<file path="src/rtl/operand_entry_pkg.sv">
// Shared constants, state encoding and echo helper for the operand_entry keypad front end.
//   Key codes : 0-9 digits, KEY_MINUS, KEY_ENTER, KEY_CLEAR (4'hD-F unused).
//   Digits    : DIGIT_BLANK / DIGIT_MINUS / DIGIT_ERR glyph codes for the echo display.
package operand_entry_pkg;

  localparam int unsigned KEY_W = 4;
  localparam int unsigned MAG_W = 4;
  localparam int unsigned ACC_W = 8;
  localparam int unsigned SUM_W = 12;

  localparam logic [KEY_W-1:0] KEY_DIGIT_MAX = 4'h9;
  localparam logic [KEY_W-1:0] KEY_MINUS     = 4'hA;
  localparam logic [KEY_W-1:0] KEY_ENTER     = 4'hB;
  localparam logic [KEY_W-1:0] KEY_CLEAR     = 4'hC;

  localparam logic [ACC_W-1:0] MAX_MAG = 8'd15;

  localparam logic [3:0] DIGIT_BLANK = 4'hF;
  localparam logic [3:0] DIGIT_MINUS = 4'hA;
  localparam logic [3:0] DIGIT_ERR   = 4'hE;

  typedef enum logic [1:0] {
    ENTER_X = 2'd0,
    ENTER_Y = 2'd1,
    DONE    = 2'd2,
    ERROR   = 2'd3
  } entryState_t;

  // Split a 0-15 magnitude into {tens, ones} with a blanked leading zero.
  function automatic logic [7:0] echoPair(input logic [MAG_W-1:0] mag);
    if (mag >= 4'd10) begin
      return {4'd1, 4'(mag - 4'd10)};
    end
    return {DIGIT_BLANK, mag};
  endfunction

endpackage

</file>
<file path="src/rtl/operand_entry_accumulator.sv">
// decimal_accumulator: 8-bit decimal accumulator, acc <= acc*10 + digit.
//   clk, rst_n     : clock, async active-low reset (acc -> 0)
//   clr            : synchronous clear, wins over digitEn
//   digitEn, digit : append one decimal digit
//   acc            : registered accumulator value
//   overflow_c     : acc*10 + digit would exceed MAX_MAG
module decimal_accumulator
  import operand_entry_pkg::*;
(
  input  logic             clk,
  input  logic             rst_n,
  input  logic             clr,
  input  logic             digitEn,
  input  logic [KEY_W-1:0] digit,
  output logic [ACC_W-1:0] acc,
  output logic             overflow_c
);

  logic [SUM_W-1:0] sum;
  logic [ACC_W-1:0] accNext;

  // Wide enough that a stored value up to 159 cannot wrap during the compare.
  assign sum        = SUM_W'(acc) * SUM_W'(10) + SUM_W'(digit);
  assign overflow_c = sum > SUM_W'(MAX_MAG);

  always_comb begin
    accNext = acc;
    if (clr) begin
      accNext = '0;
    end else if (digitEn) begin
      accNext = ACC_W'(sum);
    end
  end

  always_ff @(posedge clk or negedge rst_n) begin
    if (!rst_n) begin
      acc <= '0;
    end else begin
      acc <= accNext;
    end
  end

endmodule

</file>
<file path="src/rtl/operand_entry.sv">
// operand_entry: keypad front end that accumulates sign-magnitude operands X then Y
// in decimal and presents them with a valid/ready handshake.
//   clk, rst_n           : clock, async active-low reset
//   key_valid, key_code  : one key per cycle, always accepted
//   op_valid, op_ready   : operand pair handshake
//   signX/operandX, signY/operandY : captured operands (1 = negative)
//   err                  : magnitude overflow during the current entry
//   d1..d6               : echo digits, present only when OPERAND_ENTRY_ECHO_EN is defined
module operand_entry
  import operand_entry_pkg::*;
(
  input  logic             clk,
  input  logic             rst_n,
  input  logic             key_valid,
  input  logic [KEY_W-1:0] key_code,
  output logic             op_valid,
  input  logic             op_ready,
  output logic             signX,
  output logic             signY,
  output logic [MAG_W-1:0] operandX,
  output logic [MAG_W-1:0] operandY,
  output logic             err
`ifdef OPERAND_ENTRY_ECHO_EN
  ,
  output logic [3:0]       d1,
  output logic [3:0]       d2,
  output logic [3:0]       d3,
  output logic [3:0]       d4,
  output logic [3:0]       d5,
  output logic [3:0]       d6
`endif
);

  entryState_t      state, stateNext;
  logic             pendSign, pendSignNext;
  logic             signXNext, signYNext;
  logic [MAG_W-1:0] operandXNext, operandYNext;
  logic             opValidNext, errNext;
  logic             accClr, accLoad;
  logic [ACC_W-1:0] acc;
  logic             overflow_c;
  logic             capSign;
  logic [MAG_W-1:0] capMag;

  decimal_accumulator uAcc (
    .clk        (clk),
    .rst_n      (rst_n),
    .clr        (accClr),
    .digitEn    (accLoad),
    .digit      (key_code),
    .acc        (acc),
    .overflow_c (overflow_c)
  );

  // State register.
  always_ff @(posedge clk or negedge rst_n) begin
    if (!rst_n) begin
      state <= ENTER_X;
    end else begin
      state <= stateNext;
    end
  end

  // Next-state and next-output logic.
  always_comb begin
    stateNext    = state;
    pendSignNext = pendSign;
    signXNext    = signX;
    signYNext    = signY;
    operandXNext = operandX;
    operandYNext = operandY;
    opValidNext  = op_valid;
    errNext      = err;
    accClr       = 1'b0;
    accLoad      = 1'b0;
    // A zero magnitude is always captured as positive.
    capSign      = pendSign && (acc != '0);
    capMag       = MAG_W'(acc);

    if (key_valid && (key_code == KEY_CLEAR)) begin
      stateNext    = ENTER_X;
      pendSignNext = 1'b0;
      opValidNext  = 1'b0;
      errNext      = 1'b0;
      accClr       = 1'b1;
    end else begin
      unique case (state)
        ENTER_X, ENTER_Y: begin
          if (key_valid) begin
            if (key_code <= KEY_DIGIT_MAX) begin
              accLoad = 1'b1;
              if (overflow_c) begin
                stateNext = ERROR;
                errNext   = 1'b1;
              end
            end else if (key_code == KEY_MINUS) begin
              pendSignNext = ~pendSign;
            end else if (key_code == KEY_ENTER) begin
              accClr       = 1'b1;
              pendSignNext = 1'b0;
              if (state == ENTER_X) begin
                signXNext    = capSign;
                operandXNext = capMag;
                stateNext    = ENTER_Y;
              end else begin
                signYNext    = capSign;
                operandYNext = capMag;
                opValidNext  = 1'b1;
                stateNext    = DONE;
              end
            end
          end
        end
        DONE: begin
          // Keys other than clear are dropped, including one arriving with op_ready.
          if (op_ready) begin
            opValidNext = 1'b0;
            stateNext   = ENTER_X;
          end
        end
        ERROR: begin
          stateNext = ERROR;
        end
        default: begin
          stateNext = ENTER_X;
        end
      endcase
    end
  end

  // Registered operand and status outputs.
  always_ff @(posedge clk or negedge rst_n) begin
    if (!rst_n) begin
      pendSign <= 1'b0;
      signX    <= 1'b0;
      signY    <= 1'b0;
      operandX <= '0;
      operandY <= '0;
      op_valid <= 1'b0;
      err      <= 1'b0;
    end else begin
      pendSign <= pendSignNext;
      signX    <= signXNext;
      signY    <= signYNext;
      operandX <= operandXNext;
      operandY <= operandYNext;
      op_valid <= opValidNext;
      err      <= errNext;
    end
  end

`ifdef OPERAND_ENTRY_ECHO_EN
  logic [MAG_W-1:0] liveMag;
  logic             showSignX, showSignY;
  logic [MAG_W-1:0] showMagX, showMagY;
  logic [7:0]       pairX, pairY;
  logic [3:0]       d1Next, d2Next, d3Next, d4Next, d5Next, d6Next;

  // Post-edge accumulator value. A digit that does not overflow can only follow
  // acc 0 or 1, so the live value is either the digit or ten plus the digit.
  always_comb begin
    liveMag = MAG_W'(acc);
    if (accClr) begin
      liveMag = '0;
    end else if (accLoad) begin
      liveMag = (acc == ACC_W'(1)) ? MAG_W'(4'd10 + key_code) : key_code;
    end
  end

  // Echo digits: live entry for the operand being keyed, captured value otherwise.
  always_comb begin
    showSignX = (stateNext == ENTER_X) ? pendSignNext : signXNext;
    showMagX  = (stateNext == ENTER_X) ? liveMag      : operandXNext;
    showSignY = (stateNext == ENTER_Y) ? pendSignNext : signYNext;
    showMagY  = (stateNext == ENTER_Y) ? liveMag      : operandYNext;
    pairX     = echoPair(showMagX);
    pairY     = echoPair(showMagY);
    d1Next    = showSignX ? DIGIT_MINUS : DIGIT_BLANK;
    d2Next    = pairX[7:4];
    d3Next    = pairX[3:0];
    d4Next    = showSignY ? DIGIT_MINUS : DIGIT_BLANK;
    d5Next    = pairY[7:4];
    d6Next    = pairY[3:0];
    if (stateNext == ERROR) begin
      d1Next = DIGIT_ERR;
      d2Next = DIGIT_ERR;
      d3Next = DIGIT_ERR;
      d4Next = DIGIT_ERR;
      d5Next = DIGIT_ERR;
      d6Next = DIGIT_ERR;
    end
  end

  // Echo digit registers.
  always_ff @(posedge clk or negedge rst_n) begin
    if (!rst_n) begin
      d1 <= DIGIT_BLANK;
      d2 <= DIGIT_BLANK;
      d3 <= DIGIT_BLANK;
      d4 <= DIGIT_BLANK;
      d5 <= DIGIT_BLANK;
      d6 <= DIGIT_BLANK;
    end else begin
      d1 <= d1Next;
      d2 <= d2Next;
      d3 <= d3Next;
      d4 <= d4Next;
      d5 <= d5Next;
      d6 <= d6Next;
    end
  end
`endif

endmodule

</file>
<file path="config.mk">
export PLATFORM = ihp-sg13g2
export DESIGN_NAME = operand_entry
export DESIGN_NICKNAME = d
export VERILOG_FILES = /design/src/rtl/operand_entry_pkg.sv /design/src/rtl/operand_entry_accumulator.sv /design/src/rtl/operand_entry.sv
export SDC_FILE = /design/constraint.sdc
export NUM_CORES = 1
export LEC_CHECK = 0
export BUFFER_PORTS_ARGS = -buffer_cell sg13g2_buf_2
export CORE_MARGIN = 18
export CORE_UTILIZATION = 59
export DETAILED_ROUTE_END_ITERATION = 7
export PLACE_DENSITY = 0.93
export SYNTH_ARGS = -nofsm -noshare
export SYNTH_HDL_FRONTEND = slang
export SYNTH_HIERARCHICAL = 1
export SYNTH_SLANG_ARGS = --single-unit
export TNS_END_PERCENT = 100
</file>
<file path="constraint.sdc">
create_clock -name clk -period 1.82 [get_ports clk]
set_input_delay 0.273 -clock clk [delete_from_list [all_inputs] [get_ports clk]]
set_output_delay 0.273 -clock clk [all_outputs]
set_load 0.1 [all_outputs]
</file>
After elaboration in Yosys (flattened, before gate mapping)
Index checks and enable logic that the tools add are counted.
- add/sub/neg operators: 1
- multipliers: 1
- divide/modulo/power cells: 0
- order comparisons: 2
- equality and inequality tests: 16
- shift-type cells: 0
- muxes and demuxes: 40
- bitwise gates (word level): 5
- reductions and logical operators: 18
- operators with widths (kind ; number):
    1-bit two-way mux ; 28
    7-bit AND reduction ; 3
    3-bit != test, second input constant ; 6
    2-bit two-way mux ; 8
    8-bit two-way mux ; 2
    12-bit by 4-bit adder with 12-bit output ; 1
    4-bit == test, second input constant ; 3
    12-bit by 4-bit greater-than comparator with 1-bit output, second input constant ; 1
    4-bit != test, second input constant ; 3
    8-bit by 3-bit multiplier with 11-bit output, second input constant ; 1
    2-bit nonzero test ; 5
    4-bit AND reduction ; 2
    8-bit nonzero test ; 1
    2-bit case mux with 3 select lines ; 1
    3-bit nonzero test ; 2
    1-bit NOT ; 5
    5-bit AND reduction ; 1
    2-bit == test, second input constant ; 2
    4-bit <= comparator, second input constant ; 1
    2-bit by 1-bit == test with 1-bit output, second input constant ; 1
    1-bit logical AND ; 2
    2-bit logical NOT ; 1
    2-bit != test, second input constant ; 1
    1-bit case mux with 2 select lines ; 1
    2-bit OR reduction ; 1
- flip-flop bits (word level): 23
- bits in latches: 0
- RAM bits: 0
- bits in read-only memories: 0
- input bits: 8
- output and inout bits: 12
- memories: 0

Depth between registers and ports, before layout
Gate-level depths: netlist of the first run.
- depth after elaboration: 8
- depth in mapped cells: 12
- gate-level depth less buffers: 11

Modules after synthesis
Netlist of the first run, hierarchy kept.
- by module, submodules not included (module ; times used ; cells each ; area each (um^2)):
    decimal_accumulator ; 1 ; 116 ; 1502.2
    operand_entry ; 1 ; 76 ; 1380.6

Least setup slack after synthesis of the first run
Ideal clock, no wire load.
- kind: flip-flop to flip-flop
- start point: register uAcc.acc[2]
- end point: register state[0]
- library setup time: 0.117 ns
- arrival: 1.462 ns
- setup slack: 0.241 ns
- stages on the path, launching flop included: 13
- buffers on the path: 1
- clock period less this slack: 1.579 ns
- cells stage by stage: dfrbpq_1 -> buf_8 -> mux2_1 -> nand2b_1 -> nand3_1 -> nand3_1 -> nand4_1 -> xnor2_1 -> nand4_1 -> nand2b_1 -> a21oi_1 -> or2_1 -> a21o_1
- cells in the longest elaborated chain, start to end: 5
- ends and longest elaborated chain (element ; RTL line ; text):
    start: declaration ; operand_entry_accumulator.sv:15 ; output logic [ACC_W-1:0] acc,
    start signal: assignment ; operand_entry_accumulator.sv:39 ; acc <= accNext;
    8-bit by 3-bit multiplier with 11-bit output ; operand_entry_accumulator.sv:23 ; assign sum = SUM_W'(acc) * SUM_W'(10) + SUM_W'(digit);
    12-bit by 4-bit adder with 12-bit output ; operand_entry_accumulator.sv:23 ;
    12-bit by 4-bit greater-than comparator with 1-bit output ; operand_entry_accumulator.sv:24 ; assign overflow_c = sum > SUM_W'(MAX_MAG);
    named net overflow_c ; operand_entry.sv:41 ; logic overflow_c;
    4-bit != test (no line) ; - ;
    5-bit AND reduction (no line) ; - ;
    end signal: assignment ; operand_entry.sv:60 ; state <= stateNext;
    end: declaration ; operand_entry.sv:34 ; entryState_t state, stateNext;
The timed path passes the listed nets, and every way through them passes these cells.
A chain may end at the register's enable or synchronous reset.

Worst setup path in the final report of the first run
- start point: register uAcc.acc[3]
- end point: register state[0]
The elaborated chain is that of the path after synthesis.

==> results.toml, run 1 <==
[outcome]
outcome = "completed"

[routing]
first_iter_violations = 175
dr_total_vias = 1546
wirelength_um = 5440
metal3_length_um = 2220
avgRoutedWirePerCell_um = 22.8
wl_metal4_um = 298
vias_per_cell = 6.47
wl_metal2_um = 2910
drc = 0
first_pass_iters = 4
drtAntennaViolNets = 0

[clock_tree]
cts.clk_slew.worst_paths_ns = 0.05
cts_root_buf = "buf_4"
cts_made_buffers = 5
cts_tree = "built"
cts.sinks = 23
h-tree-depth = 2
clock_path_buffers = 2
clock_latency_ns = 0.19
holdBufCountCts = 0

[cells_and_area]
drive_above_1_share = 0.167
area_delta_synth_final_pct = 13.4
stdcell_count = 239
nets = 248
fin_util = 0.690
design_area_um2 = 3270
diodes = 0
fill_cells = 224

[synthesis]
synth.distinct_cells = 30
avgSynthCellArea_um2 = 15.0
syn_nets = 200
syn_inst = 192
ys_warn_count = 4
synth_area_um2 = 2880
ys_ff_latch = 23
synth_seq_area_share = 0.391

[critical_path]
path_buf_inv = 1
arrival_ns = 1.77
critPathLaunchType = "register"
slowest_delay_ns = 0.25
crit_family = "simple AND/OR/NAND/NOR gates"
path_class = "register to register"
crit_fanout = 6
worst_setup_path_end_kind = "register"
crit_chain = "xnor2_1 -> o21ai_1 -> a221oi_1 -> buf_2 -> nand2b_1 -> o21ai_1 -> and2_1 -> nand4_1 -> nand2b_1 -> a21oi_2 -> or2_1 -> a21o_1"
slowest_stage = "dfrbpq_1"
required_ns = 1.89

[pwr]
intPower_mw = 1.65
leakage_nw = 111
p_sw_mw = 1.17
p_clk_frac = 0.075
sequentialPowerShare = 0.394
vdd_drop_max_uv = 9310
power_frac_comb = 0.531
switching_share = 0.416
p_per_area_nw_per_um2 = 863

[timing]
fin_setup_tns_ns = 0
drv_fanout = 0
setup_violations = 0
drv_slew = 0
max_freq_mhz = 591
fin_crit_sh = 0.930
period_needed_ns = 1.69
fin_skew_ns = 0.00514
max_slew.worst_pin.slew_ns = 0.221
hold_viol_final = 0
relSlewSlack = 0.912

[grt]
grt_max_degree = 9
grt_pass1_vias = 1430
grtUsageTotal = 0.0685
overflow = 0
antenna_found_initial = 0
grt_pass1_wl_um = 8570

[floorplanning]
floorplan.initialDensity = 0.609
std_cell_rows = 18
die_h_um = 106
dieArea_um2 = 11200
num_io_pins = 20
die_w_um = 106
core_area_um2 = 4740
taps = 0

[worst_hold_path]
hold_path_class = "register to register"

[placed_design]
hpwl_um = 4120
port_buffers = 19
dp_cells = 229
dpl_cell_area_um2 = 3150
gp_congestion = 0.485

[run]
max_cap_violations = 0
[path summary, 6_finish.rpt]
path | startpoint | endpoint | slack (ns) | depth (start not counted)
min in group asynchronous | rst_n | err | 0.32 | 1
setup / recovery | uAcc/acc[3] | state[0] | 0.13 | 12
setup reg to reg | uAcc/acc[3] | state[0] | 0.13 | 12
hold reg to reg | err | err | 0.30 | 2
max in group asynchronous | rst_n | uAcc/acc[5] | 1.20 | 2
hold / removal | err | err | 0.30 | 2
[cell type report]
cell class / count / area [um^2] / share of cell area
multi-input cells: 152 / 1590 / 0.486
clock buffers: 5 / 72.6 / 0.0222
repair buffers: 49 / 415 / 0.127
flip-flops and latches: 23 / 1130 / 0.346
clock inverters: 1 / 5.44 / 0.00166
inverters: 9 / 54.4 / 0.0166
[layer usage]
layer | vias to the layer above | part of all wire | GRT usage
Metal5 | - | 0.0024 | 0
Metal1 | 775 | - | -
Metal4 | 6 | 0.055 | 0
Metal2 | 693 | 0.53 | 0.183
Metal3 | 72 | 0.41 | 0.102
[sequential cells by signal, summed over array words and instances (netlist names)]
register and flops:
signX 1, pendSign 1, op_valid 1, operandX 4
signY 1, err 1, operandY 4, state 2
uAcc/acc 8
[metrics by stage]
step           hold WS (ns)  power [mW]  worst slack, ns
2_1_floorplan         0.274        2.21            0.241
3_3_place_gp          0.280        2.48           0.0855
3_5_place_dp          0.274        2.53           0.0309
6_report              0.303        2.82            0.128
4_1_cts               0.289        2.77           0.0274
5_1_grt               0.314        3.00         -0.00743
[power groups by stage]
| stage | Clock, mW | Sequential, mW | Combinational, mW |
|---|---|---|---|
| 2_1_floorplan | 0 | 1.38 | 0.825 |
| 3_3_place_gp | 0 | 1.10 | 1.37 |
| 3_5_place_dp | 0 | 1.11 | 1.42 |
| 4_1_cts | 0.212 | 1.11 | 1.45 |
| 5_1_grt | 0.234 | 1.13 | 1.63 |
| 6_report | 0.211 | 1.11 | 1.50 |
[placed cells by master (no fill, tap or decap), types with 4 or more instances in the layout]
| cell type | count |
|---|---|
| and2_1 | 4 |
| buf_2 | 24 |
| buf_1 | 24 |
| nand4_1 | 4 |
| o21ai_1 | 17 |
| nor3_1 | 8 |
| a22oi_1 | 5 |
| buf_4 | 5 |
| dfrbpq_1 | 20 |
| nand2_1 | 16 |
| mux2_1 | 12 |
| nor2_1 | 12 |
| xnor2_1 | 10 |
| inv_1 | 9 |
| xor2_1 | 5 |
| or2_1 | 6 |
| nor2b_1 | 4 |
| a21oi_1 | 15 |
| nand2b_1 | 9 |
| nand3_1 | 8 |
[worst register-to-register path: cells and delay by family, from the launching register on]
kind                      cells  stage delay, ns
and+or+nand+nor               5            0.56
AOI/OAI and AO/OA             5            0.54
DFF                           1            0.25
buffers and inverters         1            0.13
xor gates and xnor gates      1            0.12
[synthesized netlist by cell type]
| cell type | instances | area, um^2 |
|---|---|---|
| xnor2_1 | 10 | 145 |
| and3_1 | 2 | 25.4 |
| a22oi_1 | 5 | 54.2 |
| and2_1 | 4 | 36.3 |
| nor2b_1 | 4 | 36.3 |
| a21oi_1 | 16 | 145 |
| o21ai_1 | 17 | 154 |
| nand2b_1 | 9 | 81.6 |
| a21o_1 | 3 | 38.1 |
| nand2_1 | 16 | 116 |
| buf_2 | 3 | 27.2 |
| nand2_2 | 1 | 10.9 |
| nand3b_1 | 3 | 38.1 |
| nor2_1 | 12 | 87.1 |
| nor2b_2 | 1 | 12.7 |
| nand4_1 | 4 | 43.5 |
| or2_1 | 6 | 54.4 |
| nand3_1 | 8 | 72.6 |
| a221oi_1 | 1 | 14.5 |
| mux2_1 | 12 | 218 |
| buf_4 | 3 | 43.5 |
| nor4_1 | 2 | 21.8 |
| xor2_1 | 5 | 72.6 |
| buf_8 | 2 | 47.2 |
| or2_2 | 2 | 21.8 |
| inv_1 | 8 | 43.5 |
| dfrbpq_1 | 23 | 1130 |
| inv_4 | 1 | 10.9 |
| nor3_1 | 8 | 72.6 |
| nor2_2 | 1 | 10.9 |
[kinds of logic after synthesis]
group	after synthesis	synth area share
AND/OR/NAND/NOR	83	0.257
AO/OA/AOI/OAI	42	0.141
flip-flops	23	0.391
buffers and inverters	17	0.0598
XOR/XNOR	15	0.0755
multiplexers	12	0.0755
[timing repair]
| action | 4_1_cts | 5_1_grt |
|---|---|---|
| resized for setup | 0 | 6 |
| endpoints found under the setup margin | 1 | 2 |
| setup buffers | 1 | 3 |
| pin swaps | 1 | 5 |
Note: power is estimated with default switching activity, not from simulation.
==> run 2, diff against run 1 <==
Settings changed: GPL_TIMING_DRIVEN from default to 0.
==> run 2 against run 1 <==
  * The flow now finishes with violations (setup timing)
  * Utilization grew 5.2 points
  * Die area is the same
  * Routed wire length grew 13%
  * Total power grew 11%
  * Hold slack lost 0.017 ns
  * Sequential power is essentially flat
  * Final area grew 7.5%
  * Global-route usage grew 1.2 points
  * Sequential cell count is the same
==> results.toml, run 2 (synthesis gave the netlist of run 1 again) <==
[outcome]
outcome = "complete, but fails checks"
violations = "setup timing"

[timing]
max_freq_mhz = 547
rsz0062_at_grt = "yes"
setup_violations = 1
worst_slack_ns = -0.00701
period_needed_ns = 1.83
whs_ns = 0.286
max_slew.worst_pin.slew_ns = 0.252
fin_crit_sh = 1.00
drv_slew = 0
fin_skew_ns = 0.00799
drv_fanout = 0
relSlewSlack = 0.899
hold_viol_final = 0

[cells_and_area]
reg_top3 = "uAcc/acc: 8 flops, operandX: 4 flops, operandY: 4 flops"
drive_above_1_share = 0.234
fill_cells = 204
multiInputGateArea_um2 = 1590
largest_reg_flops = 8
area_delta_synth_final_pct = 21.9
regMostFlops = "uAcc/acc"
most-common-layout-cells = "31 x buf_2, 22 x buf_1, 18 x dfrbpq_1"
diodes = 0
regArea_um2 = 1140
fin_util = 0.742
nets = 261
stdcell_count = 252
final_common_cell = "buf_2"

[critical_path]
slowest_delay_ns = 0.22
worst_setup_path_end_kind = "register"
path_buf_inv = 2
required_ns = 1.89
slowest_stage = "dfrbpq_2"
path_class = "register to register"
crit_fanout = 7
crit_chain = "buf_16 -> and2_1 -> o21ai_1 -> nand3_1 -> nand3_1 -> nand4_1 -> xnor2_1 -> nand4_1 -> buf_2 -> nand2b_1 -> a21oi_2 -> or2_1 -> a21o_1"
arrival_ns = 1.90
crit_family = "simple AND/OR/NAND/NOR gates"
critPathLaunchType = "register"

[grt]
grt_pass1_wl_um = 9920
antenna_found_initial = 0
grt_pass1_vias = 1582
overflow = 0
grt_max_degree = 9
grtUsageTotal = 0.0803

[placed_design]
port_buffers = 19
gp_congestion = 0.484
dp_cells = 227
preCtsSetupSlack_ns = -0.394
hpwl_um = 4230

[clock_tree]
h-tree-depth = 2
cts_tree = "built"
cts_made_buffers = 5
holdBufCountCts = 0
clock_latency_ns = 0.19
cts.clk_slew.worst_paths_ns = 0.05
clock_path_buffers = 2
cts.sinks = 23
cts_root_buf = "buf_4"

[run]
max_cap_violations = 0

[pwr]
vdd_drop_max_uv = 12300
leakage_nw = 104
p_per_area_nw_per_um2 = 888
power_mw = 3.12

[routing]
first_pass_iters = 4
drtAntennaViolNets = 0
dr_total_vias = 1669
vias_per_cell = 6.62
avgRoutedWirePerCell_um = 24.4
drc = 0
wirelength_um = 6140
first_iter_violations = 136

[floorplanning]
dieArea_um2 = 11200
floorplan.initialDensity = 0.609
taps = 0
num_io_pins = 20
core_area_um2 = 4740
die_h_um = 106
std_cell_rows = 18
die_w_um = 106

[worst_hold_path]
hold_path_class = "register to register"
==> run 2: cell count changes in the layout (fill, tap and decap cells not counted), moves of 2 or more <==
cell | before | now
buf_4 | 5 | 10
buf_1 | 24 | 22
dfrbpq_2 | 3 | 5
buf_2 | 24 | 31
dfrbpq_1 | 20 | 18
buf_16 | 0 | 2
==> run 2: area by class of cell <==
type                            instances  share of cell area
Clock buffer                            5              0.0207
Sequential cell                        23               0.323
Clock inverter                          1             0.00155
Timing Repair Buffer                   56               0.165
Buffer                                  6              0.0201
Multi-Input combinational cell        152               0.454
Inverter                                9              0.0155
==> run 2: path summary, 6_finish.rpt <==
check,from,end,slack [ns],cells after the start
worst min register to register,err,err,0.29,2
worst max-delay path,uAcc/acc[1],state[0],-0.007,13
min in group asynchronous,rst_n,uAcc/acc[2],0.53,2
max in group asynchronous,rst_n,operandY[1],0.99,3
worst min-delay path,err,err,0.29,2
worst max register to register,uAcc/acc[1],state[0],-0.007,13
==> run 2: routing by layer <==
layer | track usage | vias to the layer above | wire length [um]
Metal2 | 0.218 | 739 | 3010
Metal4 | 0.00352 | 6 | 718
Metal5 | 0 | - | 28
Metal1 | - | 805 | -
Metal3 | 0.114 | 119 | 2380
==> run 2: report_power, final <==
part | total [mW] | internal, mW | switching, mW
clock | 0.206 | 0.103 | 0.103
sequential | 1.11 | 0.976 | 0.136
combinational | 1.80 | 0.777 | 1.03
==> run 2: metrics by stage <==
| stage | instance area [um^2] | setup TNS [ns] |
|---|---|---|
| 2_1_floorplan | 2880 | 0 |
| 3_3_place_gp | 3060 | -0.0674 |
| 3_5_place_dp | 3170 | -0.720 |
| 4_1_cts | 3390 | 0 |
| 5_1_grt | 3510 | -0.422 |
| 6_report | 3510 | -0.00701 |
==> run 2: what timing repair did <==
item	CTS	global route
setup buffers	13	10
pin swaps	7	12
endpoints found under the setup margin	3	3
gates resized for setup	14	19
endpoints found under the hold margin	0	0
==> run 2: worst min-delay path, stage by stage (launching register included) <==
cell,delay [ns]
dfrbpq_1,0.18
a21oi_1,0.04
nor2_1,0.03
==> run 3, diff against run 2 <==
Settings changed: CELL_PAD_IN_SITES_DETAIL_PLACEMENT from default to 2, CELL_PAD_IN_SITES_GLOBAL_PLACEMENT from default to 2, CORE_UTILIZATION 59 to 38, PLACE_DENSITY 0.93 to 0.92.
==> run 3 against run 2 <==
  * The run still ends with setup timing unresolved
  * Combinational power rose by 13%
  * Critical path depth did not move
  * Total power rose by 7.1%
  * Sequential share of layout area fell by 1.3 points
  * Clock skew barely moved
  * Fmax fell by 4.9%
  * Via count fell by 2.3%
  * Worst setup slack got worse by 0.094 ns
  * Clock power rose by 3%
  * Final area rose by 4.3%
==> results.toml, run 3 (synthesis gave the netlist of run 1 again) <==
[outcome]
outcome = "complete, but fails checks"
violations = "setup timing"

[grt]
grt_pass1_wl_um = 11700
use_metal3 = 0.103
top_usage_layer = "Metal2"
overflow = 0
use_metal4 = 0
metal2_usage = 0.175
grt_pass1_vias = 1762
antenna_found_initial = 0
grt_max_degree = 9
grtUsageTotal = 0.0673

[cells_and_area]
fill_cells = 477
area_delta_synth_final_pct = 27.2
regMostFlops = "uAcc/acc"
multiInputGateArea_um2 = 1600
largest_reg_flops = 8
most-common-layout-cells = "36 x buf_1, 28 x buf_2, 18 x dfrbpq_1"
final_common_cell = "buf_1"
regArea_um2 = 1140
fin_util = 0.510
drive_above_1_share = 0.223
stdcell_count = 265
nets = 274
reg_top3 = "uAcc/acc: 8 flops, operandX: 4 flops, operandY: 4 flops"
diodes = 0

[critical_path]
path_class = "register to register"
critPathLaunchType = "register"
required_ns = 1.90
reg2reg_slack_ns = -0.10
rr_endpoint = "state[0]"
crit_fanout = 7
r2r_start = "uAcc/acc[1]"
arrival_ns = 2.00
worst_setup_path_end_kind = "register"
reg2reg_depth = 13

[worst_hold_path]
hold_path_class = "input pin to register"
hold_end = "uAcc/acc[0]"
hp-start = "key_code[0]"
min_path_cells = 3

[run]
max_cap_violations = 0

[clock_tree]
cts_tree = "built"
cts.sinks = 23
cts_root_buf = "buf_4"
clock_path_buffers = 2
cts.clk_slew.worst_paths_ns = 0.05
clock_latency_ns = 0.20
h-tree-depth = 2
holdBufCountCts = 0
cts_made_buffers = 5

[routing]
first_pass_iters = 4
drc = 0
first_iter_violations = 90
vias_per_cell = 6.15
avgRoutedWirePerCell_um = 29.6
wirelength_um = 7850
drtAntennaViolNets = 0
dr_total_vias = 1630

[placed_design]
dp_cells = 228
hpwl_um = 4960
port_buffers = 19
gp_congestion = 0.469

[pwr]
p_per_area_nw_per_um2 = 912
power_mw = 3.34
leakage_nw = 237
vdd_drop_max_uv = 8700

[floorplanning]
floorplan.initialDensity = 0.401
std_cell_rows = 22
die_h_um = 123
core_area_um2 = 7190
dieArea_um2 = 15200
die_w_um = 123
num_io_pins = 20
taps = 0

[timing]
max_freq_mhz = 521
hold_viol_final = 0
fin_skew_ns = 0.00813
worst_slack_ns = -0.101
drv_fanout = 0
period_needed_ns = 1.92
setup_violations = 3
drv_slew = 0
fin_crit_sh = 1.06
max_slew.worst_pin.slew_ns = 0.240
fin_setup_tns_ns = -0.135
relSlewSlack = 0.904
whs_ns = 0.305
rsz0062_at_grt = "yes"
## run 3: cell types whose count changed in the layout (fill, tap and decap cells not counted), moves of 3 or more
cell,delta
buf_1,+14
buf_2,-3
buf_8,+5
buf_4,-3
## run 3: per-stage QoR
| step | setup WS [ns] | area, um^2 |
|---|---|---|
| final | -0.101 | 3670 |
| after global routing | -0.214 | 3670 |
| after CTS | 0.00151 | 3480 |
| after detailed placement | -0.416 | 3180 |
| after global placement | -0.120 | 3060 |
| after floorplan | 0.241 | 2880 |
## run 3: area by class of cell
cell class              instances  share of cell area
inverters                       9              0.0148
plain buffers                   6              0.0257
clock inverters                 1             0.00148
multi-input cells             152               0.436
flip-flops and latches         23               0.310
repair buffers                 69               0.192
clock buffers                   5              0.0198
## run 3: how the worst max path moves through the flow
stage / from / to / slack (ns) / cells past startpoint
detailed placement: uAcc/acc[1] / state[0] / -0.42 / 14
global route: uAcc/acc[1] / state[0] / -0.21 / 12
finish: uAcc/acc[1] / state[0] / -0.10 / 13
floorplan: uAcc/acc[2] / state[0] / 0.24 / 12
global placement: key_code[2] / state[0] / -0.12 / 12
CTS: uAcc/acc[1] / state[0] / 0.002 / 12
## run 3: timing repair
item                                    CTS  global route
gates resized for setup                  23            14
pin swaps                                10            14
setup buffers                            22            12
endpoints found under the setup margin    3             3
cloned                                    0             0
## run 3: critical path, stage by stage, from the launching register on
cell,delay [ns]
dfrbpq_2,0.23
buf_16,0.09
buf_1,0.07
o21ai_1,0.05
nand2b_1,0.11
and3_2,0.13
a22oi_1,0.08
nand4_1,0.17
xnor2_1,0.13
nand4_1,0.21
nand2b_1,0.15
a21oi_2,0.12
or2_1,0.12
a21o_1,0.13
## run 3: per-layer routing
layer,vias to the layer above,wire length [um]
Metal3,12,3330
Metal2,788,4410
Metal5,-,0
Metal4,0,107
Metal1,830,-
## run 3: report_power, final
| group | switching [mW] | internal [mW] |
|---|---|---|
| clock network | 0.109 | 0.103 |
| registers | 0.124 | 0.976 |
| logic | 1.15 | 0.885 |
